### src/rtl/pll_pkg.sv
// Shared types and default widths for the digital PLL phase path.
package pll_pkg;

  // Phase detector state encoding.
  typedef enum logic [1:0] {
    IDLE     = 2'd0,
    REF_LEAD = 2'd1,
    FB_LEAD  = 2'd2
  } pfd_state_e;

  // Default phase counter magnitude width and the signed error width it implies.
  localparam int unsigned CNT_WIDTH_DEF = 16;
  localparam int unsigned ERR_WIDTH_DEF = CNT_WIDTH_DEF + 1;

endpackage

### src/rtl/sync_edge_detect.sv
// Two-flop synchronizer for an asynchronous clock-like input plus a rising-edge strobe.
module sync_edge_detect (
  input  logic clk_in,
  input  logic rst_n,
  input  logic async_i,
  output logic rise_c_o
);

  logic s1_q, s2_q, s3_q;

  // Synchronizer chain; the third stage only exists to detect the edge.
  always_ff @(posedge clk_in or negedge rst_n) begin
    if (!rst_n) begin
      s1_q <= 1'b0;
      s2_q <= 1'b0;
      s3_q <= 1'b0;
    end else begin
      s1_q <= async_i;
      s2_q <= s1_q;
      s3_q <= s2_q;
    end
  end

  // Rising edges only; falling edges carry no phase information here.
  assign rise_c_o = s2_q & ~s3_q;

endmodule

### src/rtl/digital_pfd.sv
// Sampled phase-frequency detector: measures ref/fb edge offset in clk_in cycles and tracks lock.
module digital_pfd
  import pll_pkg::*;
#(
  parameter int unsigned CNT_WIDTH  = CNT_WIDTH_DEF,
  parameter int unsigned LOCK_TOL   = 2,
  parameter int unsigned LOCK_COUNT = 8
) (
  input  logic                 clk_in,
  input  logic                 rst_n,
  input  logic                 ref_in,
  input  logic                 fb_in,
  output logic                 up,
  output logic                 dn,
  output logic [CNT_WIDTH:0]   phase_err,
  output logic                 err_valid,
  output logic                 cycle_slip,
  output logic                 locked
);

  localparam int unsigned ERR_W = CNT_WIDTH + 1;
  localparam int unsigned LCW   = $clog2(LOCK_COUNT + 1);

  logic rise_ref, rise_fb;

  sync_edge_detect u_sync_ref (
    .clk_in   (clk_in),
    .rst_n    (rst_n),
    .async_i  (ref_in),
    .rise_c_o (rise_ref)
  );

  sync_edge_detect u_sync_fb (
    .clk_in   (clk_in),
    .rst_n    (rst_n),
    .async_i  (fb_in),
    .rise_c_o (rise_fb)
  );

  pfd_state_e           state_q, state_d;
  logic [CNT_WIDTH-1:0] cnt_q, cnt_d, cnt_inc;
  logic [ERR_W-1:0]     err_q, err_d;
  logic                 ev_q, ev_d;
  logic                 slip_q, slip_d;
  logic                 up_q, up_d;
  logic                 dn_q, dn_d;
  logic [LCW-1:0]       lock_cnt_q, lock_nxt;
  logic                 locked_q;
  logic [ERR_W-1:0]     err_mag;
  logic                 in_tol;

  // Saturating cycle counter increment.
  assign cnt_inc = (cnt_q == {CNT_WIDTH{1'b1}}) ? cnt_q : cnt_q + CNT_WIDTH'(1);

  // Next-state and measurement decode; up/dn follow the state being entered.
  always_comb begin
    state_d = state_q;
    cnt_d   = cnt_q;
    err_d   = err_q;
    ev_d    = 1'b0;
    slip_d  = 1'b0;
    unique case (state_q)
      IDLE: begin
        if (rise_ref && rise_fb) begin
          ev_d  = 1'b1;
          err_d = '0;
        end else if (rise_ref) begin
          state_d = REF_LEAD;
          cnt_d   = CNT_WIDTH'(1);
        end else if (rise_fb) begin
          state_d = FB_LEAD;
          cnt_d   = CNT_WIDTH'(1);
        end
      end
      REF_LEAD: begin
        if (rise_fb) begin
          ev_d    = 1'b1;
          err_d   = ERR_W'(cnt_q);
          state_d = IDLE;
        end else if (rise_ref) begin
          slip_d = 1'b1;
          cnt_d  = CNT_WIDTH'(1);
        end else begin
          cnt_d = cnt_inc;
        end
      end
      FB_LEAD: begin
        if (rise_ref) begin
          ev_d    = 1'b1;
          err_d   = ERR_W'(0) - ERR_W'(cnt_q);
          state_d = IDLE;
        end else if (rise_fb) begin
          slip_d = 1'b1;
          cnt_d  = CNT_WIDTH'(1);
        end else begin
          cnt_d = cnt_inc;
        end
      end
      default: state_d = IDLE;
    endcase
    up_d = (state_d == REF_LEAD);
    dn_d = (state_d == FB_LEAD);
  end

  // Detector state and registered outputs.
  always_ff @(posedge clk_in or negedge rst_n) begin
    if (!rst_n) begin
      state_q <= IDLE;
      cnt_q   <= '0;
      err_q   <= '0;
      ev_q    <= 1'b0;
      slip_q  <= 1'b0;
      up_q    <= 1'b0;
      dn_q    <= 1'b0;
    end else begin
      state_q <= state_d;
      cnt_q   <= cnt_d;
      err_q   <= err_d;
      ev_q    <= ev_d;
      slip_q  <= slip_d;
      up_q    <= up_d;
      dn_q    <= dn_d;
    end
  end

  // Error magnitude never reaches the most negative code, so negation cannot overflow.
  assign err_mag  = err_q[ERR_W-1] ? (ERR_W'(0) - err_q) : err_q;
  assign in_tol   = (err_mag <= ERR_W'(LOCK_TOL));
  assign lock_nxt = (lock_cnt_q >= LCW'(LOCK_COUNT)) ? lock_cnt_q : lock_cnt_q + LCW'(1);

  // Lock qualifier driven by the registered comparison results.
  always_ff @(posedge clk_in or negedge rst_n) begin
    if (!rst_n) begin
      lock_cnt_q <= '0;
      locked_q   <= 1'b0;
    end else if (slip_q || (ev_q && !in_tol)) begin
      lock_cnt_q <= '0;
      locked_q   <= 1'b0;
    end else if (ev_q) begin
      lock_cnt_q <= lock_nxt;
      locked_q   <= (lock_nxt == LCW'(LOCK_COUNT));
    end
  end

  assign up         = up_q;
  assign dn         = dn_q;
  assign phase_err  = err_q;
  assign err_valid  = ev_q;
  assign cycle_slip = slip_q;
  assign locked     = locked_q;

endmodule

### config.mk
export PLATFORM = ihp-sg13g2
export DESIGN_NAME = digital_pfd
export DESIGN_NICKNAME = d
export VERILOG_FILES = /design/src/rtl/pll_pkg.sv /design/src/rtl/sync_edge_detect.sv /design/src/rtl/digital_pfd.sv
export SDC_FILE = /design/constraint.sdc
export NUM_CORES = 1
export LEC_CHECK = 0
export BUFFER_PORTS_ARGS = -buffer_cell sg13g2_buf_2
export CORE_MARGIN = 22
export CORE_UTILIZATION = 35
export CTS_CLUSTER_DIAMETER = 120
export DETAILED_ROUTE_END_ITERATION = 10
export GPL_ROUTABILITY_DRIVEN = 0
export SYNTH_ARGS = -nofsm -noshare
export SYNTH_HDL_FRONTEND = slang
export SYNTH_HIERARCHICAL = 1
export SYNTH_SLANG_ARGS = --single-unit
### constraint.sdc
create_clock -name clk_in -period 2.3 [get_ports clk_in]
set_input_delay 0.115 -clock clk_in [delete_from_list [all_inputs] [get_ports clk_in]]
set_output_delay 0.115 -clock clk_in [all_outputs]
set_load 0.01 [all_outputs]
* Yosys cells after proc, flatten, opt, wreduce, memory -nomap -nowiden *
Index checks and enable logic that the tools add are counted.
W data, S select, Z words.

word-level totals
  register bits after elaboration = 50
  input port bits = 4
  output and inout port bits = 22
  word-level logic and storage cells = 79

cells by class
  add/sub/neg operators = 4
  $lt $le $gt $ge = 2
  eq/ne operators = 13
  multiplexer cells = 32
  bitwise gates (word level) = 4
  reductions and logical operators = 9

operator list
  kind                     count
  $mux W16                 8
  $mux W17                 4
  $pmux W17 S3             1
  $pmux W16 S3             1
  $le A17 B2 Y1 const B    1
  $sub A1 B16 Y17 const A  1
  $sub A1 B17 Y17 const A  1
  $add A16 B1 Y16 const B  1
  $eq A16 B16 Y1 const B   1
  $mux W4                  3
  $ne A2 B2 Y1 const B     6
  $mux W2                  5
  $mux W1                  7
  $pmux W2 S3              1
  $reduce_and A5 Y1        1
  $add A4 B1 Y4 const B    1
  $eq A2 B1 Y1 const B     2
  $eq A2 B2 Y1 const B     2
  $eq A4 B4 Y1 const B     1
  $ge A4 B4 Y1 const B     1
  $reduce_and A4 Y1        1
  $ne A3 B3 Y1 const B     1
  $pmux W1 S3              1
  $reduce_bool A3 Y1       1
  other kinds (8)          11

* Logic depth before layout (Yosys ltp) *
Gate-level depths: netlist of run 1.

  depth after elaboration = 7
  depth in mapped cells = 8

* By module *
The synthesis of run 1 kept the hierarchy.

by module, submodules not included
  module            times used  cells each  area an instance (um^2)  sequential area each (um^2)
  digital_pfd       1           299         4,427.0                  2,057.5
  sync_edge_detect  2           4           159.7                    147.0

* Worst setup path after synthesis of run 1 *
OpenSTA, ideal clock, no wires.

  kind = register to register
  start point = register err_q[3], in the netlist phase_err[3]
  end point = register lock_cnt_q[0]
  setup time = 117 ps
  arrival = 1,165 ps
  data required time = 2,183 ps
  path slack = 1,018 ps
  stages on the path, launching flop included = 7
  buffers on the path = 0
  path through = dfrbpq_1 > nor4_1 > nand4_1 > a221oi_1 > nand4_1 > o21ai_1 > a21o_1

on the way
  word-level cells in the longest chain between the ends = 7

RTL lines
  item                                           RTL line            RTL
  start, declared                                digital_pfd.sv:42   logic [ERR_W-1:0] err_q, err_d;
  start signal, assigned                         digital_pfd.sv:118  err_q <= err_d;
  $sub A1 B17 Y17                                digital_pfd.sv:127  assign err_mag = err_q[ERR_W-1] ? (ERR_W'(0) - err_q) : err_q;
  $mux W17 (*)                                   digital_pfd.sv:127
  $le A17 B2 Y1 (*)                              digital_pfd.sv:128  assign in_tol = (err_mag <= ERR_W'(LOCK_TOL));
  $logic_not A1 Y1 (*)                           digital_pfd.sv:136  end else if (slip_q || (ev_q && !in_tol)) begin
  $logic_and A1 B1 Y1 (*)                        digital_pfd.sv:136
  $logic_or A1 B1 Y1 (*)                         digital_pfd.sv:136
  $mux W4 or $reduce_bool A2 Y1 (tied branches)  --
  end signal, assigned                           digital_pfd.sv:140  lock_cnt_q <= lock_nxt;
  end, declared                                  digital_pfd.sv:47   logic [LCW-1:0] lock_cnt_q, lock_nxt;

Mark *: on every way between the ends. The rest lies on a longest branch, timed or not.
A chain may end at the register's enable or synchronous reset.

* Worst setup path after layout of run 1 *
  start point = register cnt_q[0]
  end point = register cnt_q[6]

on the way
  word-level cells in the longest chain between the ends = 5

RTL lines
  item                                               RTL line                              RTL
  start, declared                                    digital_pfd.sv:41                     logic [CNT_WIDTH-1:0] cnt_q, cnt_d, cnt_inc;
  start signal, assigned                             digital_pfd.sv:117                    cnt_q <= cnt_d;
  $add A16 B1 Y16 or $eq A16 B16 Y1 (tied branches)  digital_pfd.sv:53                     assign cnt_inc = (cnt_q == {CNT_WIDTH{1'b1}}) ? cnt_q : cnt_q + CNT_WIDTH'(1);
  $mux W16 (*)                                       digital_pfd.sv:53
  $mux W16, on equally long branches                 digital_pfd.sv:92, digital_pfd.sv:80
  $mux W16, on equally long branches                 digital_pfd.sv:88, digital_pfd.sv:76
  $pmux W16 S3 (*)                                   digital_pfd.sv:62                     unique case (state_q)

Mark *: on every way between the ends. The rest lies on a longest branch, timed or not. The select of a mux whose other input is x is not followed.

==> results of run 1 <==
## placed cells by master (no fill, tap or decap)
cell type / instances
mux2_1: 4
nand3_1: 4
nor2_1: 32
buf_1: 19
nand2b_1: 4
and2_1: 6
nor2b_1: 9
nor2_2: 1
a221oi_1: 2
or2_1: 5
nor4_1: 7
o21ai_1: 45
and4_1: 4
nand4_1: 6
a22oi_1: 4
a21o_1: 3
xnor2_1: 13
buf_2: 25
inv_1: 17
and3_1: 4
xor2_1: 1
buf_4: 9
nor2b_2: 2
or3_1: 1
nor3_1: 9
dlygate4sd3_1: 2
a21oi_1: 31
dfrbpq_1: 48
nand2_1: 31
## layout make-up
class	instances	area, µm²	share of cell area, %
sequential	48	2351	45.75
clock buffer	9	130.6	2.541
multi-input combinational	228	2168	42.18
inverter	17	92.53	1.800
timing repair buffer	46	397.4	7.730
## path summary, 6_finish.rpt
path | from | to | cells past startpoint
max in group asynchronous | rst_n | err_valid | 4
setup reg to reg | cnt_q[0] | cnt_q[6] | 7
setup / recovery | cnt_q[0] | cnt_q[6] | 7
min in group clk_in | u_sync_ref/s1_q | u_sync_ref/s2_q | 0
hold / removal | rst_n | cnt_q[6] | 1
hold reg to reg | u_sync_ref/s1_q | u_sync_ref/s2_q | 0
## stage by stage
stage,area (µm²),total power (W),instances
floorplan,4746,0.001878,307
global placement,4977,0.002076,337
detailed placement,4977,0.002090,337
CTS,5140,0.002408,348
global route,5140,0.002520,348
finish,5140,0.002387,348
## cell usage after synthesis (all sizes together)
library cell	instances
a21o	3
a21oi	31
a221oi	2
a22oi	4
and2	6
and3	4
and4	4
buf	14
dfrbpq	48
inv	17
mux2	4
nand2	31
nand2b	4
nand3	4
nand4	6
nor2	33
nor2b	11
nor3	9
nor4	7
o21ai	45
or2	5
or3	1
xnor2	13
xor2	1
## cells by family after synthesis
family	Yosys count	synth area share, %
buffers and inverters	31	4.778
XOR/XNOR	14	4.281
flip-flops	48	49.54
AO/OA/AOI/OAI	85	16.86
multiplexers	4	1.529
AND/OR/NAND/NOR	125	23.01
## power groups by stage
stage	sequential (W)	clock (W)	combinational (W)
global route	0.00150	0.000360	0.000661
global placement	0.00149	0	0.000581
detailed placement	0.00150	0	0.000593
finish	0.00148	0.000318	0.000586
floorplan	0.00149	0	0.000388
CTS	0.00148	0.000329	0.000597
## worst max-delay path, stage by stage (launching register included)
cell      delay (ns)
dfrbpq_1        0.26
nand3_1         0.26
nor2_2          0.19
and4_1          0.22
and4_1          0.21
buf_1           0.19
a21oi_1         0.07
o21ai_1         0.09
## metal layers
layer | vias up | global-route usage, % | share of wire, %
Metal5 | - | 0 | 0
Metal4 | 0 | 0.05295 | 1.4
Metal3 | 33 | 7.693 | 47
Metal2 | 1009 | 10.73 | 52
Metal1 | 1182 | - | -
==> impl_metrics.json, run 1 <==
{
  "drc": 0,
  "yosysWarnings": 5,
  "die_w_um": 160.5,
  "internal_power_w": 0.001764,
  "htreeDepth": 3,
  "fin_skew_ns": 0.007621,
  "io_pins": 26,
  "dr.first_iter.drc_count": 109,
  "insertion_delay_ns": 0.23,
  "wl_metal4_um": 116,
  "layout-drive-gt1-share_pct": 10.63,
  "pre_cts_slack_ns": 0.7174,
  "setup_viol": 0,
  "start_util_pct": 36.03,
  "hold_viol": 0,
  "layout_setup_ws_ns": 0.6803,
  "peakVddDrop_uv": 6635,
  "switching_share_pct": 26.10,
  "die_h_um": 160.5,
  "p_seq_share_pct": 62.1,
  "synth_area_mm2": 0.004746,
  "cts_made_buffers": 9,
  "min_period_ns": 1.620,
  "wl_metal2_mm": 4.290,
  "cts_sinks": 48,
  "vias": 2224,
  "period_share_pct": 70.42,
  "cts_setup_buffers": 0,
  "syn_avg_cell_area_um2": 15.46,
  "synth_area_leader_cell": "dfrbpq_1",
  "cp-end-kind": "flip-flop",
  "hpwl_mm": 6.444,
  "fmax_mhz": 617.4,
  "die_area_mm2": 0.02575,
  "max_slew.worst_pin.slew_ns": 0.3632,
  "holdWs_ns": 0.1272,
  "start_kind": "flip-flop",
  "maxSlewHeadroom_pct": 85.51,
  "nets": 354,
  "synth.distinct_cells": 27,
  "p_comb_share_pct": 24.6,
  "postCtsHoldBufs": 2,
  "row_count": 30,
  "largest_reg_flops": 17,
  "grt_pass1_vias": 2247,
  "drv_fanout": 0,
  "grt_pass1_wl_mm": 13.70,
  "rsz0062_at_grt": "no",
  "hold_path_class": "primary input to asynchronous set/reset pin",
  "synth.ff_latch_count": 48,
  "cts_tree": "built",
  "p_leak_nw": 518.7,
  "syn-num-nets": 311,
  "io_buffers": 25,
  "antennaDiodeCount": 0,
  "finalSetupTns_ns": 0,
  "worstPathRequired_ns": 2.41,
  "power_density_mw_per_mm2": 464.4,
  "wl_per_cell_um": 23.86,
  "crit_type": "flip-flop to flip-flop",
  "finalMaxSlewViolations": 0,
  "globalRouteTotalUtil_pct": 4.536,
  "overflow": 0,
  "ant_nets": 0,
  "worstPathArrival_ns": 1.73,
  "fin_util_pct": 39.02,
  "nWellTaps": 0,
  "clock-root-buffer": "buf_4",
  "p_switching_w": 0.0006230,
  "core_mm2": 0.01317,
  "dr.pass1.iters": 4,
  "synthTopCellsByArea": "dfrbpq_1 50%, o21ai_1 8.6%, a21oi_1 5.9%, nor2_1 4.9%, nand2_1 4.7%",
  "outcome": "completed",
  "wl_metal3_mm": 3.895,
  "clkPwrFrac_pct": 13.3,
  "cap_viol_max_count": 0,
  "ctsResizeCount": 0,
  "fill_cells": 855,
  "grt_max_degree": 9,
  "area_growth_pct": 8.295,
  "syn_inst": 307,
  "path_max_fanout": 8,
  "r2r_slack_ns": 0.68,
  "drt-total-wl_mm": 8.302,
  "yosysSeqAreaShare_pct": 49.54,
  "cts.clk_slew.worst_paths_ns": 0.05,
  "grt_antenna_before_repair": 0,
  "clk_path_buf_depth": 2,
  "viasPerCell": 6.391,
  "synth_top_area_share_pct": 49.54
}
(Power assumes the default switching activity.)
==> run 2, diff against run 1 <==
--- a/config.mk
+++ b/config.mk
@@ -5,6 +5,7 @@
 export SDC_FILE = /design/constraint.sdc
 export NUM_CORES = 1
 export LEC_CHECK = 0
+export ABC_AREA = 1
 export BUFFER_PORTS_ARGS = -buffer_cell sg13g2_buf_2
 export CORE_MARGIN = 22
 export CORE_UTILIZATION = 35
==> constraint.sdc (replaced) <==
create_clock -name clk_in -period 1.59 [get_ports clk_in]
set_input_delay 0.0795 -clock clk_in [delete_from_list [all_inputs] [get_ports clk_in]]
set_output_delay 0.0795 -clock clk_in [all_outputs]
set_load 0.01 [all_outputs]
==> impl_metrics.json, run 2 <==
{
  "hold_path_class": "primary input to asynchronous set/reset pin",
  "vias": 2470,
  "outcome": "finished, violations left",
  "layout_setup_ws_ns": -0.06329,
  "viasPerCell": 5.718,
  "wl_per_cell_um": 21.41,
  "nWellTaps": 0,
  "period_share_pct": 104.0,
  "layout-drive-gt1-share_pct": 18.52,
  "fin_util_pct": 43.14,
  "setup_viol": 13,
  "max_slew.worst_pin.slew_ns": 0.2859,
  "cp-end-kind": "flip-flop",
  "grt_pass1_vias": 2442,
  "overflow": 0,
  "wl_metal3_mm": 4.265,
  "min_period_ns": 1.653,
  "yosysWarnings": 5,
  "insertion_delay_ns": 0.24,
  "final_common_cell": "nand2_1",
  "p_seq_share_pct": 59.4,
  "dr.pass1.iters": 4,
  "synth_area_mm2": 0.004756,
  "largest_reg_flops": 17,
  "core_mm2": 0.01317,
  "cts.clk_slew.worst_paths_ns": 0.06,
  "globalRouteTotalUtil_pct": 4.996,
  "switching_share_pct": 26.86,
  "cts_sinks": 48,
  "p_total_w": 0.003531,
  "cts_made_buffers": 9,
  "pre_cts_slack_ns": -0.04993,
  "rr_worst_depth": 16,
  "clkPwrFrac_pct": 15.0,
  "finalSetupTns_ns": -0.6838,
  "htreeDepth": 3,
  "start_kind": "flip-flop",
  "path_max_fanout": 8,
  "clock-root-buffer": "buf_4",
  "finalMaxSlewViolations": 0,
  "synth_flop_cell": "dfrbpq_1",
  "fill_cells": 832,
  "synthTopCellsByArea": "dfrbpq_1 49%, nand2_1 13%, o21ai_1 6.3%, inv_1 5.0%, a21oi_1 3.8%",
  "syn_avg_cell_area_um2": 14.20,
  "violations": "negative setup slack",
  "synth_top_area_share_pct": 49.45,
  "grt_max_degree": 9,
  "yosysSeqAreaShare_pct": 49.45,
  "p_leak_nw": 489.3,
  "die_w_um": 160.6,
  "nets": 432,
  "fin_skew_ns": 0.009953,
  "io_pins": 26,
  "hpwl_mm": 6.644,
  "drc": 0,
  "cts_tree": "built",
  "grt_pass1_wl_mm": 14.88,
  "wl_metal4_um": 191,
  "top_layer": "Metal4",
  "synth_area_leader_cell": "dfrbpq_1",
  "peakVddDrop_uv": 14790,
  "fmax_mhz": 604.9,
  "drt-total-wl_mm": 9.251,
  "dr.first_iter.drc_count": 145,
  "final_cell_mix": "68 x nand2_1, 60 x buf_1, 45 x dfrbpq_1",
  "wl_metal2_mm": 4.795,
  "io_buffers": 25,
  "ant_nets": 0,
  "syn-num-nets": 339,
  "maxSlewHeadroom_pct": 88.60,
  "start_util_pct": 36.10,
  "cap_viol_max_count": 0,
  "syn_inst": 335,
  "synth.ff_latch_count": 48,
  "row_count": 30,
  "die_h_um": 160.6,
  "antennaDiodeCount": 0,
  "hold_viol": 0,
  "synth.distinct_cells": 22,
  "rsz0062_at_grt": "yes",
  "worstPathArrival_ns": 1.78,
  "power_density_mw_per_mm2": 621.3,
  "area_growth_pct": 19.50,
  "yosys.cell_count.top_type": "nand2_1",
  "synth_commonest_cells": "84 x nand2_1, 48 x dfrbpq_1, 44 x inv_1",
  "worstPathRequired_ns": 1.72,
  "die_area_mm2": 0.02578,
  "drv_fanout": 0,
  "internal_power_w": 0.002582,
  "p_comb_share_pct": 25.6,
  "clk_path_buf_depth": 2,
  "grt_antenna_before_repair": 0,
  "crit_type": "flip-flop to flip-flop",
  "p_switching_w": 0.0009484
}
[run 2: changes by cell type in the layout (fill, tap and decap cells not counted), moves of 11 or more]
cell / change
nand2_2: +23
nand2_1: +37
inv_1: +27
nor2_1: -12
buf_1: +41
nand3_1: +14
o21ai_1: -12
a21oi_1: -11
[run 2: cell families (layout without fill, tap and decap cells)]
group / Yosys count / after routing / share of synthesized area, %
simple gates: 165 / 165 / 28.77
compound gates: 58 / 58 / 11.29
buf+inv: 53 / 150 / 7.135
flops: 48 / 48 / 49.45
xor+xnor: 11 / 11 / 3.358
[run 2: repair_timing]
item	4_1_cts	5_1_grt
endpoints found under the setup margin	13	22
pin swaps	6	10
hold buffers	2	0
setup buffers	32	4
hold endpoints to repair	2	0
resized for setup	6	21
[run 2: critical path, stage by stage (launching register included)]
cell	delay, ns
dfrbpq_2	0.20
nand3_1	0.13
nor2_2	0.11
nand2_2	0.06
buf_1	0.08
nor2_2	0.06
nand2_2	0.06
nor2_2	0.06
nand3_1	0.11
nor2_2	0.09
nand4_1	0.14
nor2_2	0.11
nand2_2	0.10
buf_8	0.11
nand2_1	0.04
nand2_1	0.04
nand2_1	0.04
[run 2: final timing paths]
| kind | from | to | slack, ns |
|---|---|---|---|
| min in group clk_in | u_sync_fb/s1_q | u_sync_fb/s2_q | 0.20 |
| setup reg to reg | cnt_q[2] | cnt_q[6] | -0.06 |
| hold reg to reg | u_sync_fb/s1_q | u_sync_fb/s2_q | 0.20 |
| hold / removal | rst_n | cnt_q[11] | 0.08 |
| max in group asynchronous | rst_n | phase_err[4] | 1.05 |
| setup / recovery | cnt_q[2] | cnt_q[6] | -0.06 |
[run 2: area by class of cell]
type                    count  area [µm²]  share of cell area (%)
flip-flops and latches     48        2357                   41.48
clock buffers              15       174.2                   3.065
inverters                  46       254.0                   4.470
multi-input cells         234        2145                   37.74
repair buffers             89       753.0                   13.25
[run 2: per-layer routing]
| layer | GRT usage, % | vias to the layer above |
|---|---|---|
| Metal2 | 11.91 | 1117 |
| Metal1 | - | 1315 |
| Metal4 | 0.2647 | 0 |
| Metal5 | 0 | - |
| Metal3 | 8.250 | 38 |
[run 2: metrics by stage]
step | hold WS [ns] | area, µm² | cells
floorplan | 0.1117 | 4759 | 335
global placement | 0.1722 | 5122 | 383
detailed placement | 0.1724 | 5122 | 383
CTS | 0.08112 | 5599 | 432
global route | 0.07209 | 5683 | 432
finish | 0.07700 | 5683 | 432
[run 2: power by group through the flow]
stage | Clock, W | Combinational, W | Sequential [W]
finish | 0.000530 | 0.000902 | 0.00210
global route | 0.000590 | 0.00102 | 0.00212
CTS | 0.000546 | 0.000892 | 0.00210
detailed placement | 0 | 0.000863 | 0.00213
global placement | 0 | 0.000849 | 0.00212
floorplan | 0 | 0.000502 | 0.00214
